<file path="src/rtl/i281_program_loader.sv">
// i281_program_loader
// Receives a framed byte stream (count, N hi/lo word pairs, XOR checksum)
// over a valid/ready handshake and writes the assembled words sequentially
// into code memory. The CPU run enable is held low while a frame is loading
// and in the error state.
//
// Ports:
//   clock       system clock, rising edge
//   reset       synchronous, active-low reset
//   run_req     user run request, gated onto cpu_run
//   start_load  level; begins a frame when sampled in IDLE/DONE/ERR
//   rx_valid    byte available on rx_data
//   rx_data     incoming byte
//   rx_ready    loader accepts a byte this cycle
//   cm_we       code memory write strobe (one-cycle pulse)
//   cm_addr     code memory write address
//   cm_wdata    code memory write data {hi, lo}
//   cpu_run     registered run enable to the CPU
//   busy        high in any load state
//   done        last frame loaded with a good checksum
//   error       last frame had a checksum mismatch
module i281_program_loader #(
  parameter int ADDR_W = 6,
  parameter int WORD_W = 16
) (
  input  logic              clock,
  input  logic              reset,
  input  logic              run_req,
  input  logic              start_load,
  input  logic              rx_valid,
  input  logic [7:0]        rx_data,
  output logic              rx_ready,
  output logic              cm_we,
  output logic [ADDR_W-1:0] cm_addr,
  output logic [WORD_W-1:0] cm_wdata,
  output logic              cpu_run,
  output logic              busy,
  output logic              done,
  output logic              error
);

  // One extra bit so a full-memory frame (count field 0) can hold 64.
  localparam int CNT_W = ADDR_W + 1;
  localparam logic [CNT_W-1:0] FULL_CNT = CNT_W'(1) << ADDR_W;

  typedef enum logic [2:0] {
    S_IDLE, S_HDR, S_HI, S_LO, S_WRITE, S_CHK, S_DONE, S_ERR
  } state_t;

  state_t           state, state_n;
  logic [CNT_W-1:0] remaining;
  logic [7:0]       hi_byte;
  logic [7:0]       checksum;

  always_comb begin
    state_n  = state;
    rx_ready = 1'b0;
    cm_we    = 1'b0;
    busy     = 1'b0;
    case (state)
      S_IDLE, S_DONE, S_ERR: begin
        if (start_load) state_n = S_HDR;
      end
      S_HDR: begin
        rx_ready = 1'b1;
        busy     = 1'b1;
        if (rx_valid) state_n = S_HI;
      end
      S_HI: begin
        rx_ready = 1'b1;
        busy     = 1'b1;
        if (rx_valid) state_n = S_LO;
      end
      S_LO: begin
        rx_ready = 1'b1;
        busy     = 1'b1;
        if (rx_valid) state_n = S_WRITE;
      end
      S_WRITE: begin
        cm_we   = 1'b1;
        busy    = 1'b1;
        state_n = (remaining == CNT_W'(1)) ? S_CHK : S_HI;
      end
      S_CHK: begin
        rx_ready = 1'b1;
        busy     = 1'b1;
        if (rx_valid) state_n = (rx_data == checksum) ? S_DONE : S_ERR;
      end
      default: state_n = S_IDLE;
    endcase
  end

  always_ff @(posedge clock) begin
    if (!reset) begin
      state     <= S_IDLE;
      remaining <= '0;
      hi_byte   <= '0;
      checksum  <= '0;
      cm_addr   <= '0;
      cm_wdata  <= '0;
      cpu_run   <= 1'b0;
      done      <= 1'b0;
      error     <= 1'b0;
    end else begin
      state <= state_n;
      // Driven from the next state so cpu_run drops on the very first
      // load cycle rather than one cycle into the frame.
      cpu_run <= run_req && ((state_n == S_IDLE) || (state_n == S_DONE));
      case (state)
        S_IDLE, S_DONE, S_ERR: begin
          if (start_load) begin
            done     <= 1'b0;
            error    <= 1'b0;
            cm_addr  <= '0;
            checksum <= '0;
          end
        end
        S_HDR: begin
          if (rx_valid) begin
            remaining <= (rx_data[ADDR_W-1:0] == '0) ? FULL_CNT
                                                     : {1'b0, rx_data[ADDR_W-1:0]};
          end
        end
        S_HI: begin
          if (rx_valid) begin
            hi_byte  <= rx_data;
            checksum <= checksum ^ rx_data;
          end
        end
        S_LO: begin
          if (rx_valid) begin
            cm_wdata <= {hi_byte, rx_data};
            checksum <= checksum ^ rx_data;
          end
        end
        S_WRITE: begin
          cm_addr   <= cm_addr + ADDR_W'(1);
          remaining <= remaining - CNT_W'(1);
        end
        S_CHK: begin
          if (rx_valid) begin
            done  <= (rx_data == checksum);
            error <= (rx_data != checksum);
          end
        end
        default: ;
      endcase
    end
  end

endmodule

</file>
<file path="config.mk">
export PLATFORM = ihp-sg13g2
export DESIGN_NAME = i281_program_loader
export DESIGN_NICKNAME = d
export VERILOG_FILES = /design/src/rtl/i281_program_loader.sv
export SDC_FILE = /design/constraint.sdc
export NUM_CORES = 1
export LEC_CHECK = 0
export ABC_AREA = 1
export BUFFER_PORTS_ARGS = -buffer_cell sg13g2_buf_2
export CORE_ASPECT_RATIO = 1.2
export CORE_MARGIN = 22
export CORE_UTILIZATION = 45
export CTS_CLUSTER_DIAMETER = 30
export DETAILED_ROUTE_END_ITERATION = 10
export PLACE_DENSITY = 0.69
export SETUP_SLACK_MARGIN = 0.05
export SLEW_MARGIN = 25
export SYNTH_ARGS = -nofsm -noshare
export SYNTH_HDL_FRONTEND = slang
export SYNTH_SLANG_ARGS = --single-unit
</file>
<file path="constraint.sdc">
create_clock -name clock -period 1.2 [get_ports clock]
set_input_delay 0.24 -clock clock [delete_from_list [all_inputs] [get_ports clock]]
set_output_delay 0.24 -clock clock [all_outputs]
set_load 0.01 [all_outputs]
</file>
==> impl_summary.txt, run 1 <==
----------------------------------------------------
[Floorplanning]
  Number of primary I/O pins ... 41
  Die area ... 0.0216 sq mm
  Well-Tap Cells ... 0
  Height of the chip ... 157 um
  Starting utilization of the core area ... 0.463
  Number of core rows ... 29
  Die Wd ... 138 um
  Core outline area ... 0.0103 sq mm

[Min path]
  Path type of the worst min-delay path ... input pin to flop
  Worst hold path endpoint ... cpu_run$_SDFF_PN0_
  Start point of the worst min-delay path ... run_req
  Number of instances on the worst hold path ... 5

[Place]
  Placed wire-length estimate after detailed placement ... 6850 um
  Global placement routability congestion ... 0.509
  Port Buffer Count ... 40

[Routing]
  Routed length on Metal3 ... 3540 um
  Detail-routed via count per cell ... 5.29
  Metal4 Routed Length ... 229 um
  WL/cell ... 19.3 um
  Residual DRC count ... 0
  Pre-Repair DR Iteration Count ... 4
  Total wirelength of the detailed-routed design ... 8620 um
  Remaining antenna violation count after routing ... 0
  Iteration-0 DRC count of the detailed router ... 163
  Via count ... 2,358
  Wire length on Metal2 ... 4860 um

[Synth]
  Warnings, synthesis ... 1
  Number of synthesized register bits ... 51
  Post-Syn Instances ... 324
  Yosys cell types ... 23
  Portion of the post-synthesis area used by sequential elements ... 0.526
  Cell area after technology mapping ... 0.00475 sq mm
  Per-instance average area after synthesis ... 14.7 sq um

[Timing]
  Min Clock Period, post-route ... 1.11 ns
  Worst Skew ... 0.00471 ns
  Headroom to the max-slew limit ... 0.919
  Setup tns final ... 0 ns
  Worst-margin pin slew ... 0.203 ns
  Hold Fails Final Rpt ... 0
  Unrepaired setup endpoints after global routing ... true
  Final cycle utilization of the critical path ... 0.921
  Timing-limited maximum frequency ... 0.905 GHz
  Max-fanout violation count ... 0
  Setup violation total in the final timing report ... 0
  Final Max Tran Viols ... 0

[Worst setup path]
  Destination of the worst register-to-register timing path ... cm_addr[5]$_SDFFE_PN0P_
  Required time of the critical path ... 1.31 ns
  Worst Path Arrival ... 1.22 ns
  Crit-path max FO ... 8
  Origin of the critical flop-to-flop path ... state[2]$_SDFF_PN0_
  Cell count of the worst reg-to-reg path ... 9
  Category of the worst setup path launch point ... flop
  Flop2flop setup slack ... 0.09 ns
  Worst setup EP type ... flop
  Crit path kind ... flop to flop

[Layout]
  Final Net Count ... 456
  Fraction of layout instances using a drive strength above 1 ... 0.166
  FILL cells ... 601
  Most common cell after layout, fill and taps aside ... sg13g2_a21oi_1
  Most frequent cells in the layout ... sg13g2_a21oi_1 (58), sg13g2_tiehi (51), sg13g2_inv_1 (48), sg13g2_dfrbpq_1 (48), sg13g2_nand2_1 (47)
  Synthesis-to-finish area growth ... 22.9%
  Total inserted antenna cells ... 0

[CTS]
  Clk sinks ... 51
  Clk pin slew, worst setup/hold paths ... 0.05 ns
  CTS buffer count ... 9
  Clock insertion delay at the later pin of the skew report ... 0.23 ns
  CTS Root Cell ... sg13g2_buf_4
  TritonCTS clock tree ... done
  Clock H-tree levels ... 3
  CTS max path bufs ... 2

[GRT]
  Number of antenna violations at the first check in global routing ... 0
  Overflow left after global routing ... 0
  First-pass GRT wire length ... 13,800 um
  Vias in the first global route ... 2,315
  Maximum number of pins on one net before global-route repair ... 9
  Total routing resource utilization after global routing ... 0.0571

[Power and ir drop]
  Peak supply drop ... 6200 uV
  Post-layout total power ... 0.00463 W
  Power per standard cell area ... 793 mW/mm^2
  Leakage dissipation ... 296 nW

[Run]
  Number of max-cap violations ... 0

[Status]
  Result of the run ... completed

----------------------------------------------------
==> synthesized netlist by cell type (all sizes together) <==
library cell / n / area [sq um]
o21ai: 35 / 318
nand4: 1 / 10.9
nand2b: 14 / 127
a21oi: 60 / 555
dfrbpq: 51 / 2500
nor2: 23 / 178
buf: 11 / 83.5
nor2b: 1 / 9.07
nor3: 6 / 61.7
nand3: 8 / 72.6
nand2: 50 / 367
tiehi: 1 / 7.26
inv: 49 / 279
xnor2: 9 / 131
a22oi: 3 / 32.5
nor4: 2 / 21.8
==> worst max-delay path: stages, from the launching register on <==
cell and delay [ns]:
sg13g2_dfrbpq_2 0.21, sg13g2_inv_2 0.05, sg13g2_nor3_2 0.09, sg13g2_buf_8 0.10
sg13g2_buf_1 0.09, sg13g2_inv_4 0.06, sg13g2_a21oi_2 0.13, sg13g2_inv_2 0.07
sg13g2_a21oi_1 0.10, sg13g2_a21oi_1 0.08
==> how the worst max path moves through the flow <==
stage          slack [ns]                start  cells after the start                   endpoint
2_1_floorplan        0.17  state[2]$_SDFF_PN0_                      6  remaining[3]$_SDFFE_PN0P_
3_3_place_gp         0.11             rx_valid                      8   cm_wdata[2]$_SDFFE_PN0P_
3_5_place_dp         0.06  state[0]$_SDFF_PN0_                      6  remaining[3]$_SDFFE_PN0P_
4_1_cts              0.04  state[2]$_SDFF_PN0_                      5                      cm_we
5_1_grt              0.03  state[2]$_SDFF_PN0_                      8   checksum[4]$_SDFFE_PN0P_
6_report             0.09  state[2]$_SDFF_PN0_                      9    cm_addr[5]$_SDFFE_PN0P_
==> what timing repair did <==
action                     CTS  global route
gates resized for setup      5             7
setup buffers                3             3
pin swaps                    2             4
hold buffers                 0             0
setup endpoints to repair    3            11
==> state kept, by name, summed over array words and instances, names as in the netlist <==
register   cells
cpu_run        1
checksum       8
done           1
remaining      7
error          1
hi_byte        8
state          3
cm_wdata      16
cm_addr        6
==> per-layer routing <==
| metal | vias to the layer above | part of all wire | global-route usage |
|---|---|---|---|
| Metal5 | - | 0 | 0 |
| Metal4 | 0 | 0.027 | 0 |
| Metal3 | 47 | 0.41 | 0.0823 |
| Metal2 | 1033 | 0.56 | 0.157 |
| Metal1 | 1278 | - | - |
==> where the power goes <==
group / switching (W) / total [W] / internal [W]
Clock: 0.000364 / 0.000653 / 0.000289
Combinational: 0.000723 / 0.00118 / 0.000457
Sequential: 0.000130 / 0.00280 / 0.00267
==> cell type report <==
| cell class | count | area, sq um | share of cell area |
|---|---|---|---|
| Sequential cell | 51 | 2500 | 0.429 |
| Multi-Input combinational cell | 212 | 1890 | 0.324 |
| Timing Repair Buffer | 69 | 633 | 0.108 |
| Tie cell | 51 | 370 | 0.0634 |
| Inverter | 49 | 281 | 0.0482 |
| Clock buffer | 9 | 131 | 0.0224 |
| Clock inverter | 5 | 27.2 | 0.00466 |
==> logic make-up (layout without fill, tap and decap cells) <==
logic type / after synthesis / after routing / synth area share
other: 1 / 51 / 0.00153
xor gates and xnor gates: 9 / 9 / 0.0275
DFF: 51 / 51 / 0.526
AOI/OAI and AO/OA: 98 / 98 / 0.191
and+or+nand+nor: 105 / 105 / 0.178
buffers and inverters: 60 / 132 / 0.0764
==> stage by stage <==
stage | cell area, sq um | std cells | utilization | hold WS, ns | setup slack, ns
2_1_floorplan | 5110 | 374 | - | 0.268 | 0.168
3_3_place_gp | 5570 | 426 | 0.543 | 0.276 | 0.113
3_5_place_dp | 5570 | 426 | 0.543 | 0.279 | 0.0570
4_1_cts | 5780 | 443 | 0.564 | 0.206 | 0.0432
5_1_grt | 5840 | 446 | 0.569 | 0.202 | 0.0299
6_report | 5840 | 446 | 0.569 | 0.218 | 0.0945
No activity file was read; power rests on OpenSTA's default activity.
==> run 2: changes to the inputs <==
- ABC_AREA: 1 -> not set
- GPL_TIMING_DRIVEN: not set -> 0
==> run 2 against run 1 <==
Core utilization rose by 1.9 points. Sequential share of layout area is 3.6 points lower. Clock skew is 0.0057 ns higher. Register-to-register slack about the same. Flip-flop and latch count stayed put. Combinational power is 66% lower. Die area up 2.9%.
==> impl_summary.txt, run 2 <==
----------------------------------------------------
[Routing]
  WL/cell ... 23.0 um
  Metal4 Routed Length ... 569 um
  Wire length on Metal2 ... 5880 um
  Total wirelength of the detailed-routed design ... 10,700 um
  Via count ... 2,653
  Pre-Repair DR Iteration Count ... 4
  Residual DRC count ... 0
  Detail-routed via count per cell ... 5.72
  Iteration-0 DRC count of the detailed router ... 184
  Remaining antenna violation count after routing ... 0
  Routed length on Metal3 ... 4180 um

[Power and ir drop]
  Proportion of power drawn by flip-flops and latches ... 0.688
  Leakage dissipation ... 312 nW
  Int Pwr ... 0.00281 W
  Switching share of total power ... 0.181
  Switch Pwr ... 0.000621 W
  Power per standard cell area ... 538 mW/mm^2
  Clock network power share ... 0.196
  Post-layout total power ... 0.00343 W
  Peak supply drop ... 4690 uV
  Logic pwr share ... 0.116

[Synth]
  Warnings, synthesis ... 1
  Yosys cell types ... 34
  Most area-hungry cell type in the Yosys netlist ... sg13g2_dfrbpq_1
  Per-instance average area after synthesis ... 15.4 sq um
  Most used standard cell by instance count after synthesis ... sg13g2_a21oi_1
  Most instantiated cells after synthesis ... sg13g2_a21oi_1 (55), sg13g2_dfrbpq_1 (51), sg13g2_o21ai_1 (46)
  Ranking of synthesized cells by area ... sg13g2_dfrbpq_1 (50%), sg13g2_a21oi_1 (10%), sg13g2_o21ai_1 (8.4%)
  Dominant synthesized flop cell ... sg13g2_dfrbpq_1
  Cell area after technology mapping ... 0.00495 sq mm
  Portion of the post-synthesis area used by sequential elements ... 0.505
  Number of synthesized register bits ... 51
  Post-synth top area share ... 0.505
  Post-Syn Instances ... 321

[Floorplanning]
  Height of the chip ... 159 um
  Core outline area ... 0.0108 sq mm
  Number of primary I/O pins ... 41
  Die area ... 0.0222 sq mm
  Well-Tap Cells ... 0
  Starting utilization of the core area ... 0.457
  Number of core rows ... 30
  Die Wd ... 140 um

[GRT]
  Overflow left after global routing ... 0
  First-pass GRT wire length ... 16,700 um
  Maximum number of pins on one net before global-route repair ... 9
  Vias in the first global route ... 2,655
  Total routing resource utilization after global routing ... 0.0658
  Number of antenna violations at the first check in global routing ... 0

[Layout]
  Final core utilization ... 0.588
  Register with the most flip-flops ... cm_wdata
  Max reg flops ... 16
  Fraction of layout instances using a drive strength above 1 ... 0.200
  Most frequent cells in the layout ... sg13g2_a21oi_1 (54), sg13g2_tiehi (51), sg13g2_buf_2 (49), sg13g2_dfrbpq_1 (48), sg13g2_o21ai_1 (46)
  Final Net Count ... 474
  Total inserted antenna cells ... 0
  Most common cell after layout, fill and taps aside ... sg13g2_a21oi_1
  Synthesis-to-finish area growth ... 28.7%
  Final Instance Count excl. Fillers ... 464
  Top flop regs ... cm_wdata: 16 flops, checksum: 8 flops, hi_byte: 8 flops

[CTS]
  Cts-stage hold buffer count ... 0
  CTS max path bufs ... 2
  TritonCTS clock tree ... done
  Clock insertion delay at the later pin of the skew report ... 0.24 ns
  Clk sinks ... 51
  Clk pin slew, worst setup/hold paths ... 0.05 ns
  Clock H-tree levels ... 3
  CTS Root Cell ... sg13g2_buf_4
  CTS buffer count ... 9

[Worst setup path]
  Crit-path max FO ... 4
  Worst Path Arrival ... 0.91 ns
  Crit path kind ... flop to output port
  Required time of the critical path ... 0.96 ns
  Category of the worst setup path launch point ... flop
  Worst setup EP type ... output port

[Status]
  Result of the run ... completed

[Timing]
  Max-fanout violation count ... 0
  Timing-limited maximum frequency ... 0.871 GHz
  Unrepaired setup endpoints after global routing ... true
  Final Max Tran Viols ... 0
  Hold Fails Final Rpt ... 0
  PnR worst setup slack ... 0.0522 ns
  Final cycle utilization of the critical path ... 0.957
  Final hold slack ... 0.169 ns
  Worst Skew ... 0.0104 ns
  Worst-margin pin slew ... 0.233 ns
  Min Clock Period, post-route ... 1.15 ns
  Setup violation total in the final timing report ... 0
  Headroom to the max-slew limit ... 0.907

[Min path]
  Path type of the worst min-delay path ... input pin to flop

[Run]
  Number of max-cap violations ... 0

[Place]
  Placed wire-length estimate after detailed placement ... 7810 um
  Number of placed instances with taps included ... 427
  Worst slack at placement ... -0.265 ns
  Port Buffer Count ... 39
  Global placement routability congestion ... 0.511

----------------------------------------------------
## run 2: cell types whose count changed after synthesis, moves of 3 or more
cell / before / now
sg13g2_inv_1: 44 / 9
sg13g2_nand2_1: 49 / 38
sg13g2_nor2b_1: 1 / 12
sg13g2_o21ai_1: 35 / 46
sg13g2_xnor2_1: 9 / 1
sg13g2_buf_2: 2 / 9
sg13g2_and2_1: 0 / 6
sg13g2_nor2_1: 20 / 14
sg13g2_a221oi_1: 0 / 5
sg13g2_nand3_1: 8 / 13
sg13g2_a21o_1: 0 / 4
sg13g2_inv_2: 4 / 0
sg13g2_a21oi_1: 58 / 55
## run 2: per-layer routing
layer	global-route usage	share of wire	vias up
Metal1	-	-	1398
Metal2	0.175	0.55	1163
Metal3	0.0962	0.39	90
Metal4	0.00104	0.053	2
Metal5	0	0.0034	-
## run 2: worst max-delay path: stages, from the launching register on
cell	delay, ns
sg13g2_dfrbpq_2	0.21
sg13g2_nor2b_2	0.14
sg13g2_nand2_2	0.11
sg13g2_buf_1	0.10
sg13g2_nand2_2	0.04
sg13g2_buf_8	0.07
## run 2: cell type report
type,instances,area (sq um)
buffer,19,236
clock inverter,5,27.2
sequential,51,2500
fill,590,4460
tie,51,370
multi-input combinational,240,2240
timing repair buffer,79,802
inverter,10,61.7
clock buffer,9,131
## run 2: metrics by stage
stage          cell area [sq um]  setup TNS, ns
2_1_floorplan               5310              0
3_3_place_gp                5670         -0.250
3_5_place_dp                5790          -5.04
4_1_cts                     6110              0
5_1_grt                     6370        -0.0233
6_report                    6370              0
## run 2: logic make-up after synthesis
| logic type | share of synthesized area |
|---|---|
| AO/OA/AOI/OAI | 0.222 |
| XOR/XNOR | 0.00293 |
| buffers and inverters | 0.0480 |
| other | 0.00147 |
| AND/OR/NAND/NOR | 0.221 |
| flip-flops | 0.505 |
## run 2: worst paths after layout
path,cells after the start,from,slack [ns],end
worst max-delay path,5,state[2]$_SDFF_PN0_,0.05,busy
worst min-delay path,3,run_req,0.17,cpu_run$_SDFF_PN0_
worst max register to register,8,state[1]$_SDFF_PN0_,0.10,checksum[7]$_SDFFE_PN0P_
worst min register to register,2,error$_SDFFE_PN0P_,0.29,error$_SDFFE_PN0P_
## run 2: power by group through the flow
stage               Clock, W  Combinational, W  Sequential, W
finish              0.000673          0.000397        0.00236
global route        0.000758          0.000435        0.00235
CTS                 0.000698          0.000334        0.00235
detailed placement         0          0.000304        0.00239
global placement           0          0.000289        0.00239
floorplan                  0          0.000198        0.00239
## run 2: what timing repair did
action	4_1_cts	5_1_grt
gates resized for setup	18	25
endpoints found under the setup margin	49	43
setup buffers	11	13
pin swaps	3	12
gates cloned	0	0
==> run 3: changes to the inputs <==
- ABC_AREA: not set -> 1
==> run 3 against run 2 <==
Die area decreased by 2.8%. Final cell count decreased by 1.7%. Global-route usage fell by 0.47 points. Core utilization up 0.23 points. Total power is 41% higher. Wire length is 9.9% lower. Cell area decreased by 4.9%. Critical path depth is the same. Flip-flop and latch count is the same. Critical path type unchanged. Largest cell class unchanged. Highest routed layer is now Metal4.
==> impl_summary.txt, run 3 (synthesized netlist as in run 1, its figures left out) <==
----------------------------------------------------
[Status]
  Result of the run ... completed

[Timing]
  Timing-limited maximum frequency ... 0.865 GHz
  Hold Fails Final Rpt ... 0
  Final Max Tran Viols ... 0
  Final cycle utilization of the critical path ... 0.964
  Setup violation total in the final timing report ... 0
  Headroom to the max-slew limit ... 0.913
  Worst-margin pin slew ... 0.218 ns
  PnR worst setup slack ... 0.0438 ns
  Worst Skew ... 0.00809 ns
  Min Clock Period, post-route ... 1.16 ns
  Unrepaired setup endpoints after global routing ... true
  Final hold slack ... 0.214 ns
  Setup tns final ... 0 ns
  Max-fanout violation count ... 0

[GRT]
  Total routing resource utilization after global routing ... 0.0611
  First-pass GRT wire length ... 14,600 um
  Vias in the first global route ... 2,396
  Maximum number of pins on one net before global-route repair ... 9
  Overflow left after global routing ... 0
  Number of antenna violations at the first check in global routing ... 0

[CTS]
  Clk pin slew, worst setup/hold paths ... 0.05 ns
  CTS buffer count ... 9
  CTS max path bufs ... 2
  TritonCTS clock tree ... done
  Clock insertion delay at the later pin of the skew report ... 0.24 ns
  Clock H-tree levels ... 3
  Cts-stage hold buffer count ... 0
  Clk sinks ... 51
  CTS Root Cell ... sg13g2_buf_4

[Layout]
  Final Net Count ... 466
  Most common cell after layout, fill and taps aside ... sg13g2_a21oi_1
  Fraction of layout instances using a drive strength above 1 ... 0.197
  Most frequent cells in the layout ... sg13g2_a21oi_1 (53), sg13g2_tiehi (51), sg13g2_inv_1 (49), sg13g2_dfrbpq_1 (48)
  Top flop regs ... cm_wdata: 16 flops, checksum: 8 flops, hi_byte: 8 flops
  Synthesis-to-finish area growth ... 27.5%
  Total inserted antenna cells ... 0
  FILL cells ... 585
  Register with the most flip-flops ... cm_wdata
  Max reg flops ... 16

[Routing]
  Total wirelength of the detailed-routed design ... 9610 um
  Wire length on Metal2 ... 5270 um
  Via count ... 2,459
  Pre-Repair DR Iteration Count ... 4
  Iteration-0 DRC count of the detailed router ... 149
  Residual DRC count ... 0
  Remaining antenna violation count after routing ... 0
  WL/cell ... 21.1 um
  Routed length on Metal3 ... 3860 um
  Max layer used ... Metal4
  Detail-routed via count per cell ... 5.39
  Metal4 Routed Length ... 476 um

[Worst setup path]
  Cell count of the worst reg-to-reg path ... 10
  Required time of the critical path ... 0.96 ns
  Crit path kind ... flop to output port
  Chain of cells forming the critical path ... nor3_2 -> buf_8 -> buf_8 -> buf_16 -> buf_8
  Category of the worst setup path launch point ... flop
  Crit-path max FO ... 8
  Slowest cell on the critical path ... sg13g2_dfrbpq_2
  Cell with the most instances on the worst path ... sg13g2_buf_8
  Worst Path Arrival ... 0.92 ns
  Slowest stage delay, CP ... 0.22 ns
  Worst setup EP type ... output port

[Place]
  Placed wire-length estimate after detailed placement ... 7200 um
  Port Buffer Count ... 39
  Global placement routability congestion ... 0.510
  Worst slack at placement ... -0.242 ns

[Floorplanning]
  Die Wd ... 138 um
  Well-Tap Cells ... 0
  Core outline area ... 0.0103 sq mm
  Number of core rows ... 29
  Starting utilization of the core area ... 0.463
  Number of primary I/O pins ... 41
  Die area ... 0.0216 sq mm
  Height of the chip ... 157 um

[Power and ir drop]
  Leakage dissipation ... 287 nW
  Power per standard cell area ... 796 mW/mm^2
  Peak supply drop ... 8600 uV

[Min path]
  Path type of the worst min-delay path ... input pin to flop
  Number of instances on the worst hold path ... 5

[Run]
  Number of max-cap violations ... 0

----------------------------------------------------
[run 3: changes by cell type in the layout (fill, tap and decap cells not counted), sizes merged, moves of 4 or more]
cell / previous run / this run
inv: 15 / 54
o21ai: 46 / 35
nand3: 13 / 8
buf: 107 / 88
nor2b: 14 / 1
a221oi: 5 / 0
nand2: 40 / 50
nor2: 16 / 23
and2: 6 / 0
xnor2: 1 / 9
a21o: 4 / 0
a21oi: 56 / 60
[run 3: timing repair]
action,in CTS,in global routing
setup endpoints to repair,42,46
setup buffers,8,9
gates resized for setup,18,19
pin swaps,4,6
hold endpoints to repair,0,0
[run 3: final timing paths]
kind                                     to  slack (ns)                 startpoint
setup / recovery                      cm_we        0.04        state[0]$_SDFF_PN0_
hold / removal           cpu_run$_SDFF_PN0_        0.21                    run_req
setup reg to reg    hi_byte[7]$_SDFFE_PN0P_        0.05        state[2]$_SDFF_PN0_
hold reg to reg   cm_wdata[14]$_SDFFE_PN0P_        0.29  cm_wdata[14]$_SDFFE_PN0P_
[run 3: worst max-delay path, delay by kind of cell (launching register included)]
family,cells,cell delay (ns)
buffers and inverters,4,0.32
and+or+nand+nor,1,0.13
DFF,1,0.22
[run 3: per-stage QoR]
stage / instance area [sq um] / total power (W) / utilization / std cells
after detailed placement: 5560 / 0.00392 / 0.541 / 425
after global placement: 5470 / 0.00387 / 0.533 / 413
after global routing: 6060 / 0.00508 / 0.590 / 456
final: 6060 / 0.00482 / 0.590 / 456
after CTS: 5870 / 0.00468 / 0.572 / 447
after floorplan: 5110 / 0.00355 / - / 374
[run 3: cell type report]
cell class / count / area (sq um) / area share
flip-flops and latches: 51 / 2500 / 0.413
multi-input cells: 212 / 1950 / 0.321
repair buffers: 68 / 699 / 0.115
tie cells: 51 / 370 / 0.0611
inverters: 49 / 283 / 0.0467
clock buffers: 9 / 131 / 0.0216
plain buffers: 11 / 98.0 / 0.0162
clock inverters: 5 / 27.2 / 0.00449
[run 3: routing by layer]
layer	vias up	track usage
Metal1	1302	-
Metal2	1083	0.166
Metal3	74	0.0889
Metal4	0	0.000669
Metal5	-	0
[run 3: report_power, final]
group	switching, W	internal (W)	total [W]
registers	0.000128	0.00267	0.00279
logic	0.000791	0.000565	0.00136
clock network	0.000383	0.000289	0.000673
total	0.00130	0.00352	0.00482
